===== src/rtl/uart_tx_feeder.sv =====
// uart_tx_feeder: byte FIFO that feeds a UART transmitter one byte per start/done handshake
// Ports:
//   clk, rst      : clock, asynchronous active-high reset
//   i_wr_data     : byte to enqueue, taken when i_wr_en is high and the FIFO is not full
//   i_wr_en       : enqueue strobe
//   o_full        : FIFO holds 2**DEPTH_LOG2 bytes
//   o_empty       : FIFO holds no bytes
//   o_count       : FIFO occupancy
//   o_overflow    : a write was attempted while full
//   o_tx_byte     : byte presented to the transmitter, held until the next pop
//   o_tx_avail    : one-cycle start strobe to the transmitter
//   i_tx_done     : transmitter's one-cycle completion pulse
//   o_busy        : FIFO not empty or a byte is in flight
// Macro UART_TX_FEEDER_OVF_STICKY_EN: o_overflow latches until reset instead of pulsing per drop.
module uart_tx_feeder #(
    parameter int DEPTH_LOG2 = 4
) (
    input  logic                  clk,
    input  logic                  rst,
    input  logic [7:0]            i_wr_data,
    input  logic                  i_wr_en,
    output logic                  o_full,
    output logic                  o_empty,
    output logic [DEPTH_LOG2:0]   o_count,
    output logic                  o_overflow,
    output logic [7:0]            o_tx_byte,
    output logic                  o_tx_avail,
    input  logic                  i_tx_done,
    output logic                  o_busy
);
    localparam int DEPTH = 1 << DEPTH_LOG2;
    localparam int CW = DEPTH_LOG2 + 1;

    typedef enum logic {S_IDLE, S_WAIT} state_t;

    state_t                state, state_nxt;
    logic [7:0]            mem [DEPTH];
    logic [DEPTH_LOG2-1:0] wr_ptr, rd_ptr;
    logic                  wr_acc, drop, pop;
    logic [CW-1:0]         count_nxt;

    always_ff @(posedge clk or posedge rst)
        if (rst) state <= S_IDLE;
        else     state <= state_nxt;

    always_comb
        state_nxt = (state == S_IDLE) ? (o_empty ? S_IDLE : S_WAIT) : (i_tx_done ? S_IDLE : S_WAIT);

    always_comb begin
        pop    = (state == S_IDLE) && !o_empty;
        o_busy = (state == S_WAIT) || !o_empty;
    end

    // Fullness is judged on the registered flag, so a write while full is dropped even if a pop frees a slot this cycle.
    always_comb begin
        wr_acc    = i_wr_en && !o_full;
        drop      = i_wr_en && o_full;
        count_nxt = o_count + CW'(wr_acc) - CW'(pop);
    end

    always_ff @(posedge clk)
        if (wr_acc) mem[wr_ptr] <= i_wr_data;

    always_ff @(posedge clk or posedge rst)
        if (rst) begin
            wr_ptr     <= '0;
            rd_ptr     <= '0;
            o_count    <= '0;
            o_full     <= 1'b0;
            o_empty    <= 1'b1;
            o_tx_avail <= 1'b0;
            o_tx_byte  <= 8'h00;
            o_overflow <= 1'b0;
        end else begin
            wr_ptr     <= wr_ptr + DEPTH_LOG2'(wr_acc);
            rd_ptr     <= rd_ptr + DEPTH_LOG2'(pop);
            o_count    <= count_nxt;
            o_full     <= count_nxt == CW'(DEPTH);
            o_empty    <= count_nxt == '0;
            o_tx_avail <= pop;
            o_tx_byte  <= pop ? mem[rd_ptr] : o_tx_byte;
`ifdef UART_TX_FEEDER_OVF_STICKY_EN
            o_overflow <= o_overflow || drop;
`else
            o_overflow <= drop;
`endif
        end
endmodule


===== config.mk =====
export PLATFORM = ihp-sg13g2
export DESIGN_NAME = uart_tx_feeder
export DESIGN_NICKNAME = d
export VERILOG_FILES = /design/src/rtl/uart_tx_feeder.sv
export SDC_FILE = /design/constraint.sdc
export NUM_CORES = 1
export LEC_CHECK = 0
export CORE_ASPECT_RATIO = 1.2
export CORE_MARGIN = 25
export CORE_UTILIZATION = 62
export DETAILED_ROUTE_END_ITERATION = 8
export DONT_BUFFER_PORTS = 1
export PLACE_DENSITY = 0.82
export SLEW_MARGIN = 20
export SYNTH_ARGS = -nofsm -noshare
export SYNTH_HDL_FRONTEND = slang
export SYNTH_SLANG_ARGS = --single-unit

===== constraint.sdc =====
create_clock -name clk -period 1.4 [get_ports clk]
set_input_delay 0.35 -clock clk [delete_from_list [all_inputs] [get_ports clk]]
set_output_delay 0.35 -clock clk [all_outputs]
set_load 0.005 [all_outputs]

* Yosys cells after proc, flatten, opt, wreduce, memory -nomap -nowiden *
Memory sizes are Yosys's and may differ from the RTL's. A register that Yosys moved wholly into a read port is not among the register bits.
Cells that the tools add are included.

storage, ports and cells
  bits in registers = 18
  bits in writable memories = 128
  bits of input ports = 12
  output and inout port bits = 18
  logic and storage cells = 27
  memories kept = 1

memory list
  name  depth  bits a word  read ports  clocked after memory_dff  write ports  line  source
  mem   16     8            1           1                         1            37    logic [7:0] mem [DEPTH];

cells by class
  add/subtract/negate cells = 4
  eq/ne operators = 1
  multiplexer cells = 5
  bitwise logic cells = 1
  reduce and logical (&&, ||, !) cells = 7

operators by type and width
  cell                  number
  $add A4 B1 Y4         2
  $add A5 B1 Y5         1
  $eq A5 B5 Y1 const B  1
  $logic_not A5 Y1      1
  $mux W1               5
  $sub A5 B1 Y5         1
  $logic_and A1 B1 Y1   3
  $logic_not A1 Y1      2
  $logic_or A1 B1 Y1    1
  $not A1 Y1            1

* Logic depth before layout (Yosys ltp) *
Gate-level depths: netlist (run 1).

  depth after elaboration = 5
  mapped depth = 8
  depth with buffers taken out = 6

* Least setup slack after synthesis (run 1) *
Ideal clock, no wire load.

  kind = input to register
  from = input port i_wr_en
  to = memory mem[15][0]
  setup time = 0.122 ns
  data arrival time = 1.090 ns
  data required time = 1.278 ns
  slack = 0.188 ns
  stages = 6
  path buffers = 2
  cells stage by stage = nor2b_2 -> buf_8 -> nand4_1 -> nor2_2 -> buf_8 -> mux2_1

between the ends
  word-level cells in the longest chain between the ends = 3

RTL lines
  element                        line  source
  from (decl)                    21    input logic i_wr_en,
  $logic_and A1 B1 Y1            56    wr_acc = i_wr_en && !o_full;
  $mux W1                        62    if (wr_acc) mem[wr_ptr] <= i_wr_data;
  $mux W1 (not written as such)  62
  to (decl)                      37

Every way passes these cells.

==> results of run 1 <==
worst max-delay path, delay by kind of cell, from the launching register on:
family                 cells  cell delay, ps
DFF                        1             320
AOI/OAI and AO/OA          4             550
buffers and inverters      2             280
per-layer routing:
metal	wire length (µm)	vias up
Metal1	-	2417
Metal2	12200	2253
Metal3	9560	119
Metal4	1020	5
Metal5	55	-
area by class of cell:
type                       count  area (µm²)  area share (%)
inverter                       8        45.4           0.291
clock buffer                  49        1500            9.66
sequential                   154        7540            48.5
timing repair buffer          51         613            3.94
tie                          128         929            5.97
clock inverter                 6        32.7           0.210
multi-input combinational    367        4900            31.5
power breakdown:
group	switching [µW]	internal, µW
registers	953	8890
clock network	1480	3400
logic	2050	2590
total	4480	14900
worst paths after layout:
check                                          from                        to  slack [ps]
worst max-delay path            rd_ptr[2]$_DFF_PP0_  o_tx_byte[2]$_DFFE_PP0P_         130
worst min-delay path                      i_tx_done           state$_DFF_PP0_          60
worst max register to register  rd_ptr[2]$_DFF_PP0_  o_tx_byte[2]$_DFFE_PP0P_         130
worst min register to register  mem[5][2]$_DFFE_PP_       mem[5][2]$_DFFE_PP_         310
max in group asynchronous                       rst         o_empty$_DFF_PP1_         800
min in group asynchronous                       rst       rd_ptr[1]$_DFF_PP0_         230
stage by stage:
stage,power [µW],setup slack [ps]
global route,20200,46.8
global placement,14200,99.3
finish,19400,128
detailed placement,14400,49.7
CTS,19400,127
floorplan,13200,188
registers in the layout, indices dropped and copies added (netlist names):
name        count
o_count         5
mem           128
o_overflow      1
o_empty         1
state           1
rd_ptr          4
o_tx_avail      1
wr_ptr          4
o_tx_byte       8
o_full          1
cells by family after synthesis:
group,synth area share [%]
compound gates,7.30
xor+xnor,1.43
buf+inv,5.40
flops,57.3
mux,20.3
other cells,0.0551
simple gates,8.15
cells in the mapped netlist (8+ instances only):
library cell and count:
sg13g2_buf_2 28, sg13g2_nand2_1 9, sg13g2_dfrbpq_1 154, sg13g2_o21ai_1 59, sg13g2_nand2b_1 53, sg13g2_nand3b_1 8
sg13g2_buf_1 20, sg13g2_mux2_1 137, sg13g2_xnor2_1 12, sg13g2_a22oi_1 24, sg13g2_nor2_1 12
==> flow_results.org, run 1 <==
** Run status
- Outcome :: finished, violations left
- The checks that failed: fanout limit.

** Synthesis
- Dividing the synthesized area by the synthesized cell count gives 22.2 µm².
- After synthesis, the netlist uses 30 different library cells.
- Sequential-to-total area share from yosys stat :: 57.3%
- In this run the cell area of the synthesized design comes to 13200 µm².
- Synthesis produced 592 cells.
- #FFs+latches synth :: 154
- Synth area leaders :: sg13g2_dfrbpq_1 57%, sg13g2_mux2_1 19%, sg13g2_o21ai_1 4.1%
- After synthesis, the largest area contributor takes up 57.3% of total cell area.
- Post-synth top flop :: sg13g2_dfrbpq_1
- Synthesis warning total :: 1
- Biggest area consumer among synthesized cells :: sg13g2_dfrbpq_1

** Floorplan
- Die Width :: 183 µm
- Core Rows :: 41
- The floorplan step defined a die boundary enclosing 38400 µm².
- Die Height :: 210 µm
- Placeable Area :: 20500 µm²
- The design received a total of 0 well taps at floorplan.
- Initial standard-cell utilization of the core :: 64.1%
- Count of pins on the block boundary :: 30

** Power and ir drop
- Dividing total power by cell area gives a power density of 1240 nW/µm².
- Worst VDD drop :: 9.27 mV
- The analysis attributes to cell leakage a power of 0.446 µW.

** STA
- Final hold violation count :: 0
- Max-slew violation count :: 0
- Number of max-fanout violations in the final report :: 1
- Final worst clock skew :: 12.2 ps
- In the final timing run, aggregate negative setup slack is 0 ps.
- Setup violations remaining at the end of the flow were counted as 0.
- Worst slew pin tran :: 277 ps
- Across all hold checks on the routed design, the worst slack comes to 60.7 ps.
- Static timing analysis puts the maximum clock frequency at 786 MHz.
- Worst slew margin relative to its limit :: 88.9%
- Unrepaired setup endpoints after global routing :: no
- The worst path uses 90.8% of the clock period.
- After layout, the minimum clock period comes to 1270 ps.

** Critical path
- Of all nets on the critical path, the largest fanout is 8.
- Required @ worst endpoint :: 1630 ps
- The worst setup path is launched from a register.
- The signal on the critical path passes through buf_8 > buf_2 > o21ai_1 > a221oi_1 > a22oi_1 > o21ai_1.
- Measured in cells, the most critical reg-to-reg path has a length of 6.
- Path type of the worst setup path :: register to register
- The cell that appears most often on the critical path is sg13g2_o21ai_1.
- Critical-path top delay cell :: sg13g2_dfrbpq_1
- Data arrives at the worst endpoint at 1510 ps.
- STA classifies the critical path endpoint as a register.
- For this run, the slowest stage of the critical path takes 320 ps.

** Cells and area
- Post-route standard cell area excluding fillers :: 15600 µm²
- Antenna diodes :: 0
- The library cell used most frequently in the layout, excluding fill and tap cells, is sg13g2_dfrbpq_1.
- Measured on the finished design, the core utilization comes to 75.8%.
- Number of non-filler instances in the completed layout :: 763
- Counting the fill cells in the layout gives 754.
- The net count of the finished layout is 771.
- Share of layout cells above drive strength 1 :: 11.8%
- The library cells used most frequently in the layout, excluding fill and tap cells, are 154 x sg13g2_dfrbpq_1, 137 x sg13g2_mux2_1, 128 x sg13g2_tiehi.
- The area growth from synthesis to layout is 18.3%.

** Global route
- In the global route stage, overall resource usage came out at 8.12%.
- Metal4 routing resource usage after global routing :: 0.321%
- The first global-routing pass estimated 35600 µm of wire.
- Aggregate global routing overflow :: 0
- Grt Metal3 use :: 12.2%
- Entering global routing, the biggest net connects 17 pins.
- The global routing stage identified its most utilized layer as Metal2.
- Routing usage on Metal2 :: 20.9%
- Antenna violations before repair :: 0
- The number of global-route vias before repair was 4970.

** Route
- The first detailed-routing pass ran for 4 iterations.
- Routed WL :: 22900 µm
- The count of nets left with antenna violations once routing finished came out at 0.
- In the routed layout, each cell is associated on average with a via count of 6.28.
- For this block, the via count after detailed routing is 4794.
- Remaining DRCs :: 0
- The detailed router finished its first iteration with 309 violations.
- Dividing the detail-routed wire length by the instance count gives 30.0 µm.

** Clocking
- The H-tree was split into 5 levels.
- For this design, the CTS-stage hold fixing added 0 buffers.
- TritonCTS built the clock tree.
- CTS root buf :: sg13g2_buf_8
- Post-cts sizing count :: 0
- The number of setup buffers added after CTS is 0.
- Clock Latency Late Sink :: 370 ps
- The number of clock buffers added by TritonCTS is 49.
- Clock-pin slew was measured on the worst setup and hold paths at 20 ps.
- The clock passes through at most 3 buffers.
- For this design, the sink count on the clock tree is 154.

** Place
- Placed Instance Area :: 14000 µm²
- The congestion estimate from routability-driven global placement came to 0.516.
- DPL Wire Length :: 15700 µm
- Placed insts :: 708
- Port buffering added 0 buffers.

** Hold path
- Class of the tightest hold or removal check :: primary input to register
- Counting instances, the worst hold path has a depth of 1.

** Job
- Max-cap violations in this run came to 0.
No activity file was read; power rests on OpenSTA's default activity.
==> run 2, diff against run 1 <==
--- a/config.mk
+++ b/config.mk
@@ -5,9 +5,9 @@
 export SDC_FILE = /design/constraint.sdc
 export NUM_CORES = 1
 export LEC_CHECK = 0
-export CORE_ASPECT_RATIO = 1.2
 export CORE_MARGIN = 25
 export CORE_UTILIZATION = 62
+export CTS_CLUSTER_DIAMETER = 50
 export DETAILED_ROUTE_END_ITERATION = 8
 export DONT_BUFFER_PORTS = 1
 export PLACE_DENSITY = 0.82
==> flow_results.org, run 2 (same netlist as run 1, synthesis figures left out) <==
** Cells and area
- The flip-flop count of the largest register after layout came to 128 (unchanged).
- The fraction of final layout cells sized beyond drive strength 1 is 10.5% (-1.3 points).
- The final-stage net count is 768 (-0.39%).
- mem holds more flip-flops than any other register.
- The largest registers in the layout are mem (128), o_tx_byte (8), o_count (5).
- Commonest cells after routing, fill and taps aside :: 154 x sg13g2_dfrbpq_1, 137 x sg13g2_mux2_1, 128 x sg13g2_tiehi
- The final design utilization came to 73.9% (-1.9 points).
- The library cell used most frequently in the layout, excluding fill and tap cells, is sg13g2_dfrbpq_1.
- The count of placed standard cells in the final layout, fillers left out is 760 (-0.39%).
- The number of inserted diodes is 0 (unchanged).
- Relative to the synthesized area, the layout overhead comes to 16.9%.

** Floorplan
- Die Width :: 196 µm (+6.9%)
- The overall die area came to 38300 µm² (-0.16%).
- The vertical die dimension was 196 µm (-6.6%).
- The number of primary I/O pins is 30 (unchanged).
- Core Rows :: 38 (-7.3%)
- Placeable Area :: 20800 µm² (+1.4%)
- The number of tap instances was 0 (unchanged).
- The effective utilization at floorplan is 63.2% (-0.89 points).

** Critical path
- STA classifies the critical path endpoint as a register.
- The data required time of the worst path was 1620 ps (about the same).
- The maximum fanout along the worst path came to 8 (unchanged).
- The setup path with the least slack is of type register to register.
- Sort of element at the start of the critical path :: register
- The arrival time reported for the critical path endpoint is 1510 ps (about the same).

** Global route
- Routing usage on Metal2 :: 20.0% (-0.90 points)
- The initial antenna violation count is 0 (unchanged).
- The wire length of the first global-routing pass was 35500 µm (-0.16%).
- Aggregate global routing overflow :: 0 (unchanged)
- Number of global-route vias before repair :: 5042 (+1.4%)
- Overall routing resource usage :: 8.02% (-0.11 points)
- The global routing usage on Metal3 came to 12.7% (+0.48 points).
- The largest net degree at the start of global routing is 17 (unchanged).
- The global-route track usage on Metal4 is 0.182% (-0.14 points).
- The global routing stage identified its most utilized layer as Metal2.

** Route
- Routed WL :: 23000 µm (+0.41%)
- Total iterations of the first detailed-routing run :: 4 (unchanged)
- Per-cell routed wire length :: 30.2 µm (+0.80%)
- Violation count after the first detailed-route iteration :: 352 (+14%)
- The routed via count came to 4875 (+1.7%).
- Antenna Nets Post-Route :: 0 (unchanged)
- Remaining DRCs :: 0 (unchanged)
- Vias per inst :: 6.41 (+2.1%)

** STA
- Final hold violation count :: 0 (unchanged)
- The final worst clock skew came to 7.42 ps (-4.78 ps).
- The final count of negative-setup-slack endpoints was 0 (unchanged).
- Tcrit/Tclk final :: 91.6% (+0.78 points)
- The max-fanout violation count came to 1 (unchanged).
- The final critical-path required period is 1280 ps (+10.9 ps).
- Worst slew pin tran :: 289 ps (+11.5 ps)
- The maximum clock frequency was 780 MHz (-0.85%).
- The aggregate negative setup slack is 0 ps (unchanged).
- Final setup slack of the worst path :: 118 ps (-10.9 ps)
- The tightest slew margin relative to the limit was 88.5% (-0.46 points).
- The final max-slew violation count came to 0 (unchanged).

** Clocking
- Clock Latency Late Sink :: 370 ps (about the same)
- CTS tree :: done
- Clk sinks :: 154 (unchanged)
- H-tree Lvls :: 5 (unchanged)
- Inserted Clock Buffers :: 49 (unchanged)
- Count of hold buffers inserted by post-cts repair :: 0 (unchanged)
- Clock slew at reported path FFs :: 30 ps (about the same)
- Post-cts sizing count :: 0 (unchanged)
- CTS root buf :: sg13g2_buf_8
- The number of setup buffers added after CTS was 0 (unchanged).
- Number of buffers between clock root and the deepest sink :: 3 (unchanged)

** Hold path
- In this run the worst hold path is classified as primary input to register.

** Power and ir drop
- The largest voltage drop on the vdd net was 17.9 mV (+93%).
- The part of the total power dissipated in sequential elements came to 51.2% (+0.4 points).
- The part of the total power dissipated in combinational logic was 23.2% (-0.8 points).
- Power Density :: 1240 nW/µm² (about the same)
- Clock power share :: 25.6% (+0.4 points)
- Psw :: 4470 µW (-0.21%)
- Switching part of the total :: 23.4% (+0.20 points)
- The internal power consumption was 14700 µW (-1.3%).
- Leakage power figure :: 0.469 µW (+5.2%)
- Post-layout total power :: 19200 µW (-1.1%)

** Place
- The half-perimeter wire length after placement is 15800 µm (+0.93%).
- The post-place setup slack is 16.8 ps (-32.9 ps).
- The number of placed instances with taps included is 705 (-0.42%).
- The total of buffers placed on input and output ports came to 0 (unchanged).
- The routability congestion estimate is 0.501 (-2.8%).

** Run status
- Outcome :: finished, violations left
- Failing checks :: fanout limit

** Job
- Max-cap violations :: 0 (unchanged)
[run 2: changes by cell type in the layout (fill, tap and decap cells not counted)]
cell and delta:
sg13g2_buf_2 +2, sg13g2_buf_1 +7, sg13g2_buf_8 -8, sg13g2_buf_4 -4
[run 2: power groups by stage]
stage	Clock [µW]	Combinational [µW]	Sequential, µW
2_1_floorplan	0	3810	9410
3_3_place_gp	0	4160	9760
3_5_place_dp	0	4300	9850
4_1_cts	4930	4380	9830
5_1_grt	5140	4830	9980
6_report	4900	4440	9810
[run 2: final timing paths]
path / slack [ps] / cells after the start / endpoint / start
worst max-delay path: 120 / 6 / o_tx_byte[1]$_DFFE_PP0P_ / rd_ptr[2]$_DFF_PP0_
worst min-delay path: 60 / 1 / state$_DFF_PP0_ / i_tx_done
worst max register to register: 120 / 6 / o_tx_byte[1]$_DFFE_PP0P_ / rd_ptr[2]$_DFF_PP0_
worst min register to register: 310 / 1 / mem[7][2]$_DFFE_PP_ / mem[7][2]$_DFFE_PP_
max in group asynchronous: 870 / 2 / o_tx_byte[2]$_DFFE_PP0P_ / rst
min in group asynchronous: 250 / 1 / o_tx_byte[4]$_DFFE_PP0P_ / rst
[run 2: metrics by stage]
stage          hold slack (ps)  instance area [µm²]
2_1_floorplan              286                14100
3_3_place_gp               300                13800
3_5_place_dp               302                13800
4_1_cts                   40.3                15400
5_1_grt                   9.21                15400
6_report                  57.3                15400
[run 2: final cells by class]
type	count	area, µm²
clock buffer	49	1500
clock inverter	6	32.7
fill	784	5430
inverter	8	45.4
multi-input combinational	367	4900
sequential	154	7540
tie	128	929
timing repair buffer	48	435
[run 2: critical path: stages, from the launching register on]
cell and delay, ps:
sg13g2_dfrbpq_1 260, sg13g2_buf_2 180, sg13g2_buf_1 190, sg13g2_o21ai_1 110, sg13g2_a22oi_1 110, sg13g2_nand3b_1 170
sg13g2_o21ai_1 130
[run 2: per-layer routing]
metal | wire (µm) | vias up
Metal1 | - | 2400
Metal4 | 1140 | 6
Metal2 | 11700 | 2307
Metal3 | 10100 | 162
Metal5 | 22 | -
==> run 3, diff against run 2 <==
--- a/config.mk
+++ b/config.mk
@@ -11,6 +11,7 @@
 export DETAILED_ROUTE_END_ITERATION = 8
 export DONT_BUFFER_PORTS = 1
 export PLACE_DENSITY = 0.82
+export REMOVE_ABC_BUFFERS = 1
 export SLEW_MARGIN = 20
 export SYNTH_ARGS = -nofsm -noshare
 export SYNTH_HDL_FRONTEND = slang
==> flow_results.org, run 3 (same netlist as run 1, synthesis figures left out) <==
** Run status
- The run finished, with violations left.
- The checks that failed: fanout limit.

** Global route
- The initial antenna violation count came to 0 (unchanged).
- Pin count of the biggest net entering global routing :: 17 (unchanged)
- Number of global-route vias before repair :: 5022 (-0.40%)
- The wire length of the first global-routing pass was 37400 µm (+5.4%).
- Overall routing resource usage :: 8.59% (+0.57 points)
- Aggregate global routing overflow :: 0 (unchanged)

** STA
- The final worst clock skew came to 5.31 ps (-2.11 ps).
- The aggregate negative setup slack came to 0 ps (unchanged).
- The tightest hold margin was 59.5 ps (+2.24 ps).
- Final critical delay including setup and external delays :: 1290 ps (+8.88 ps)
- The hold violation total from the final report came to 0 (unchanged).
- The transition time at the pin with the least slew margin was 320 ps (+31.2 ps).
- Worst slew margin relative to its limit :: 87.2% (-1.2 points)
- Tcrit/Tclk final :: 92.2% (+0.63 points)
- The final count of negative-setup-slack endpoints came to 0 (unchanged).
- Unrepaired setup endpoints after global routing :: no
- Max-slew violation count :: 0 (unchanged)
- The max-fanout violation count is 1 (unchanged).
- The maximum clock frequency came to 774 MHz (-0.69%).

** Route
- Antenna Nets Post-Route :: 0 (unchanged)
- Remaining DRCs :: 0 (unchanged)
- Total iterations of the first detailed-routing run :: 5 (+1)
- Per-cell routed wire length :: 31.5 µm (+4.3%)
- The number of vias per cell after detailed routing came to 6.35 (-0.98%).
- The detailed-route wire length was 24300 µm (+5.8%).
- The routed via count was 4897 (+0.45%).
- The detailed router's first-iteration violation count is 373 (+6.0%).

** Critical path
- Following the worst setup path forward leads to its endpoint at o_tx_byte[7]$_DFFE_PP0P_.
- Critical-path maximum fanout :: 8 (unchanged)
- Count of cell instances traversed by the critical path :: 7 (+1)
- The register-to-register setup slack is 110 ps (about the same).
- Crit path largest cell delay :: 240 ps (-20 ps)
- Sort of element at the start of the critical path :: register
- In this run the critical register-to-register path is launched from rd_ptr[2]$_DFF_PP0_.
- CP endpoint kind :: register
- The number of buffer and inverter instances along the worst setup path is 3 (+1).
- The arrival time reported for the critical path endpoint came to 1520 ps (about the same).
- Grouping stages by cell kind, the critical path spends the most delay in buffers and inverters.
- Critical-path top delay cell :: sg13g2_dfrbpq_1
- Path type of the worst setup path :: register to register
- Walking the worst path, the cells encountered are buf_8 > buf_1 > buf_1 > o21ai_1 > a22oi_1 > nand3b_1 > o21ai_1.
- The critical path starts at rd_ptr[2]$_DFF_PP0_.
- Capture point of the worst reg-to-reg path :: o_tx_byte[7]$_DFFE_PP0P_
- Required @ worst endpoint :: 1630 ps (about the same)
- FF-to-FF path depth :: 7 (+1)

** Clocking
- The number of buffers inserted by hold repair at cts is 0 (unchanged).
- The number of clock sinks was 154 (unchanged).
- The maximum buffer depth of the clock tree was 3 (unchanged).
- The number of buffers inserted during clock tree synthesis was 49 (unchanged).
- Clock Latency Late Sink :: 370 ps (about the same)
- The number of H-tree levels came to 5 (unchanged).
- The tree is rooted in a sg13g2_buf_8.
- Clock slew at reported path FFs :: 30 ps (about the same)
- CTS tree :: done

** Cells and area
- The flip-flop count of the largest register after layout is 128 (unchanged).
- The fraction of final layout cells sized beyond drive strength 1 is 10.1% (-0.41 points).
- Synthesis-to-finish area growth :: 17.7%
- Leaving out fill and tap cells, the most frequent cells in the layout are 154 x sg13g2_dfrbpq_1, 137 x sg13g2_mux2_1, 128 x sg13g2_tiehi.
- The count of filler cells inserted in the layout came to 784 (unchanged).
- The number of inserted diodes was 0 (unchanged).
- Top Registers :: mem (128), o_tx_byte (8), o_count (5)
- Register with the most flip-flops :: mem
- Finished Core Util :: 74.4% (+0.51 points)
- The count of placed standard cells in the final layout, fillers left out is 771 (+1.4%).
- The library cell used most frequently in the layout, excluding fill and tap cells, is sg13g2_dfrbpq_1.
- Number of nets in the finished design :: 779 (+1.4%)

** Floorplan
- The area of the core region was 20800 µm² (unchanged).
- Full die area :: 38300 µm² (unchanged)
- Die Height :: 196 µm (unchanged)
- Tap cells :: 0 (unchanged)
- Initial standard-cell utilization of the core :: 63.2% (unchanged)
- Die Width :: 196 µm (unchanged)
- Count of pins on the block boundary :: 30 (unchanged)
- The row count is 38 (unchanged).

** Place
- The total of buffers placed on input and output ports is 0 (unchanged).
- The number of placed instances with taps included was 716 (+1.6%).
- DPL Wire Length :: 16700 µm (+5.4%)
- The routability congestion estimate was 0.481 (-4.0%).

** Power and ir drop
- Post-layout total power :: 19400 µW (+1.1%)
- Power Density :: 1250 nW/µm² (+0.44%)
- Leakage power figure :: 0.463 µW (-1.4%)
- The largest voltage drop on the vdd net is 16.2 mV (-9.3%).

** Hold path
- Class of the tightest hold or removal check :: primary input to register

** Job
- The max-capacitance violation count came to 0 (unchanged).
run 3: cell types whose count changed in the layout (fill, tap and decap cells not counted):
| cell | delta |
|---|---|
| sg13g2_buf_2 | -5 |
| sg13g2_buf_1 | +14 |
| sg13g2_nand2_1 | -1 |
| sg13g2_buf_8 | +2 |
| sg13g2_nand2_2 | +1 |
run 3: timing repair:
item,4_1_cts,5_1_grt
hold endpoints to repair,0,0
setup buffers,0,0
gates resized for setup,0,4
endpoints found under the setup margin,0,4
run 3: routing by layer:
| metal | track usage, % | up-vias | routed length, µm |
|---|---|---|---|
| Metal3 | 12.5 | 169 | 10200 |
| Metal4 | 0.228 | 3 | 1060 |
| Metal5 | 0 | - | 2 |
| Metal1 | - | 2422 | - |
| Metal2 | 22.7 | 2303 | 13100 |
run 3: through the flow:
stage / instance area (µm²) / worst slack, ps
5_1_grt: 15500 / 10.8
3_3_place_gp: 14000 / 36.8
4_1_cts: 15500 / 91.8
6_report: 15500 / 109
3_5_place_dp: 14000 / -16.5
2_1_floorplan: 13400 / -778
run 3: layout make-up:
class | count | area [µm²] | area share (%)
flip-flops and latches | 154 | 7540 | 48.7
multi-input cells | 367 | 4900 | 31.6
clock buffers | 49 | 1500 | 9.71
tie cells | 128 | 929 | 5.99
repair buffers | 59 | 539 | 3.48
inverters | 8 | 45.4 | 0.293
clock inverters | 6 | 32.7 | 0.211
run 3: worst min-delay path by stage:
stage / startpoint / endpoint / slack, ps / depth (start not counted)
floorplan: state$_DFF_PP0_ / state$_DFF_PP0_ / 290 / 2
global placement: mem[4][7]$_DFFE_PP_ / mem[4][7]$_DFFE_PP_ / 310 / 1
detailed placement: mem[13][0]$_DFFE_PP_ / mem[13][0]$_DFFE_PP_ / 310 / 1
CTS: i_tx_done / state$_DFF_PP0_ / 40 / 1
global route: i_tx_done / state$_DFF_PP0_ / 30 / 1
finish: i_tx_done / state$_DFF_PP0_ / 60 / 1
run 3: where the power goes:
group | switching, µW | internal (µW)
registers | 908 | 8890
clock network | 1490 | 3400
logic | 2210 | 2470
total | 4610 | 14800
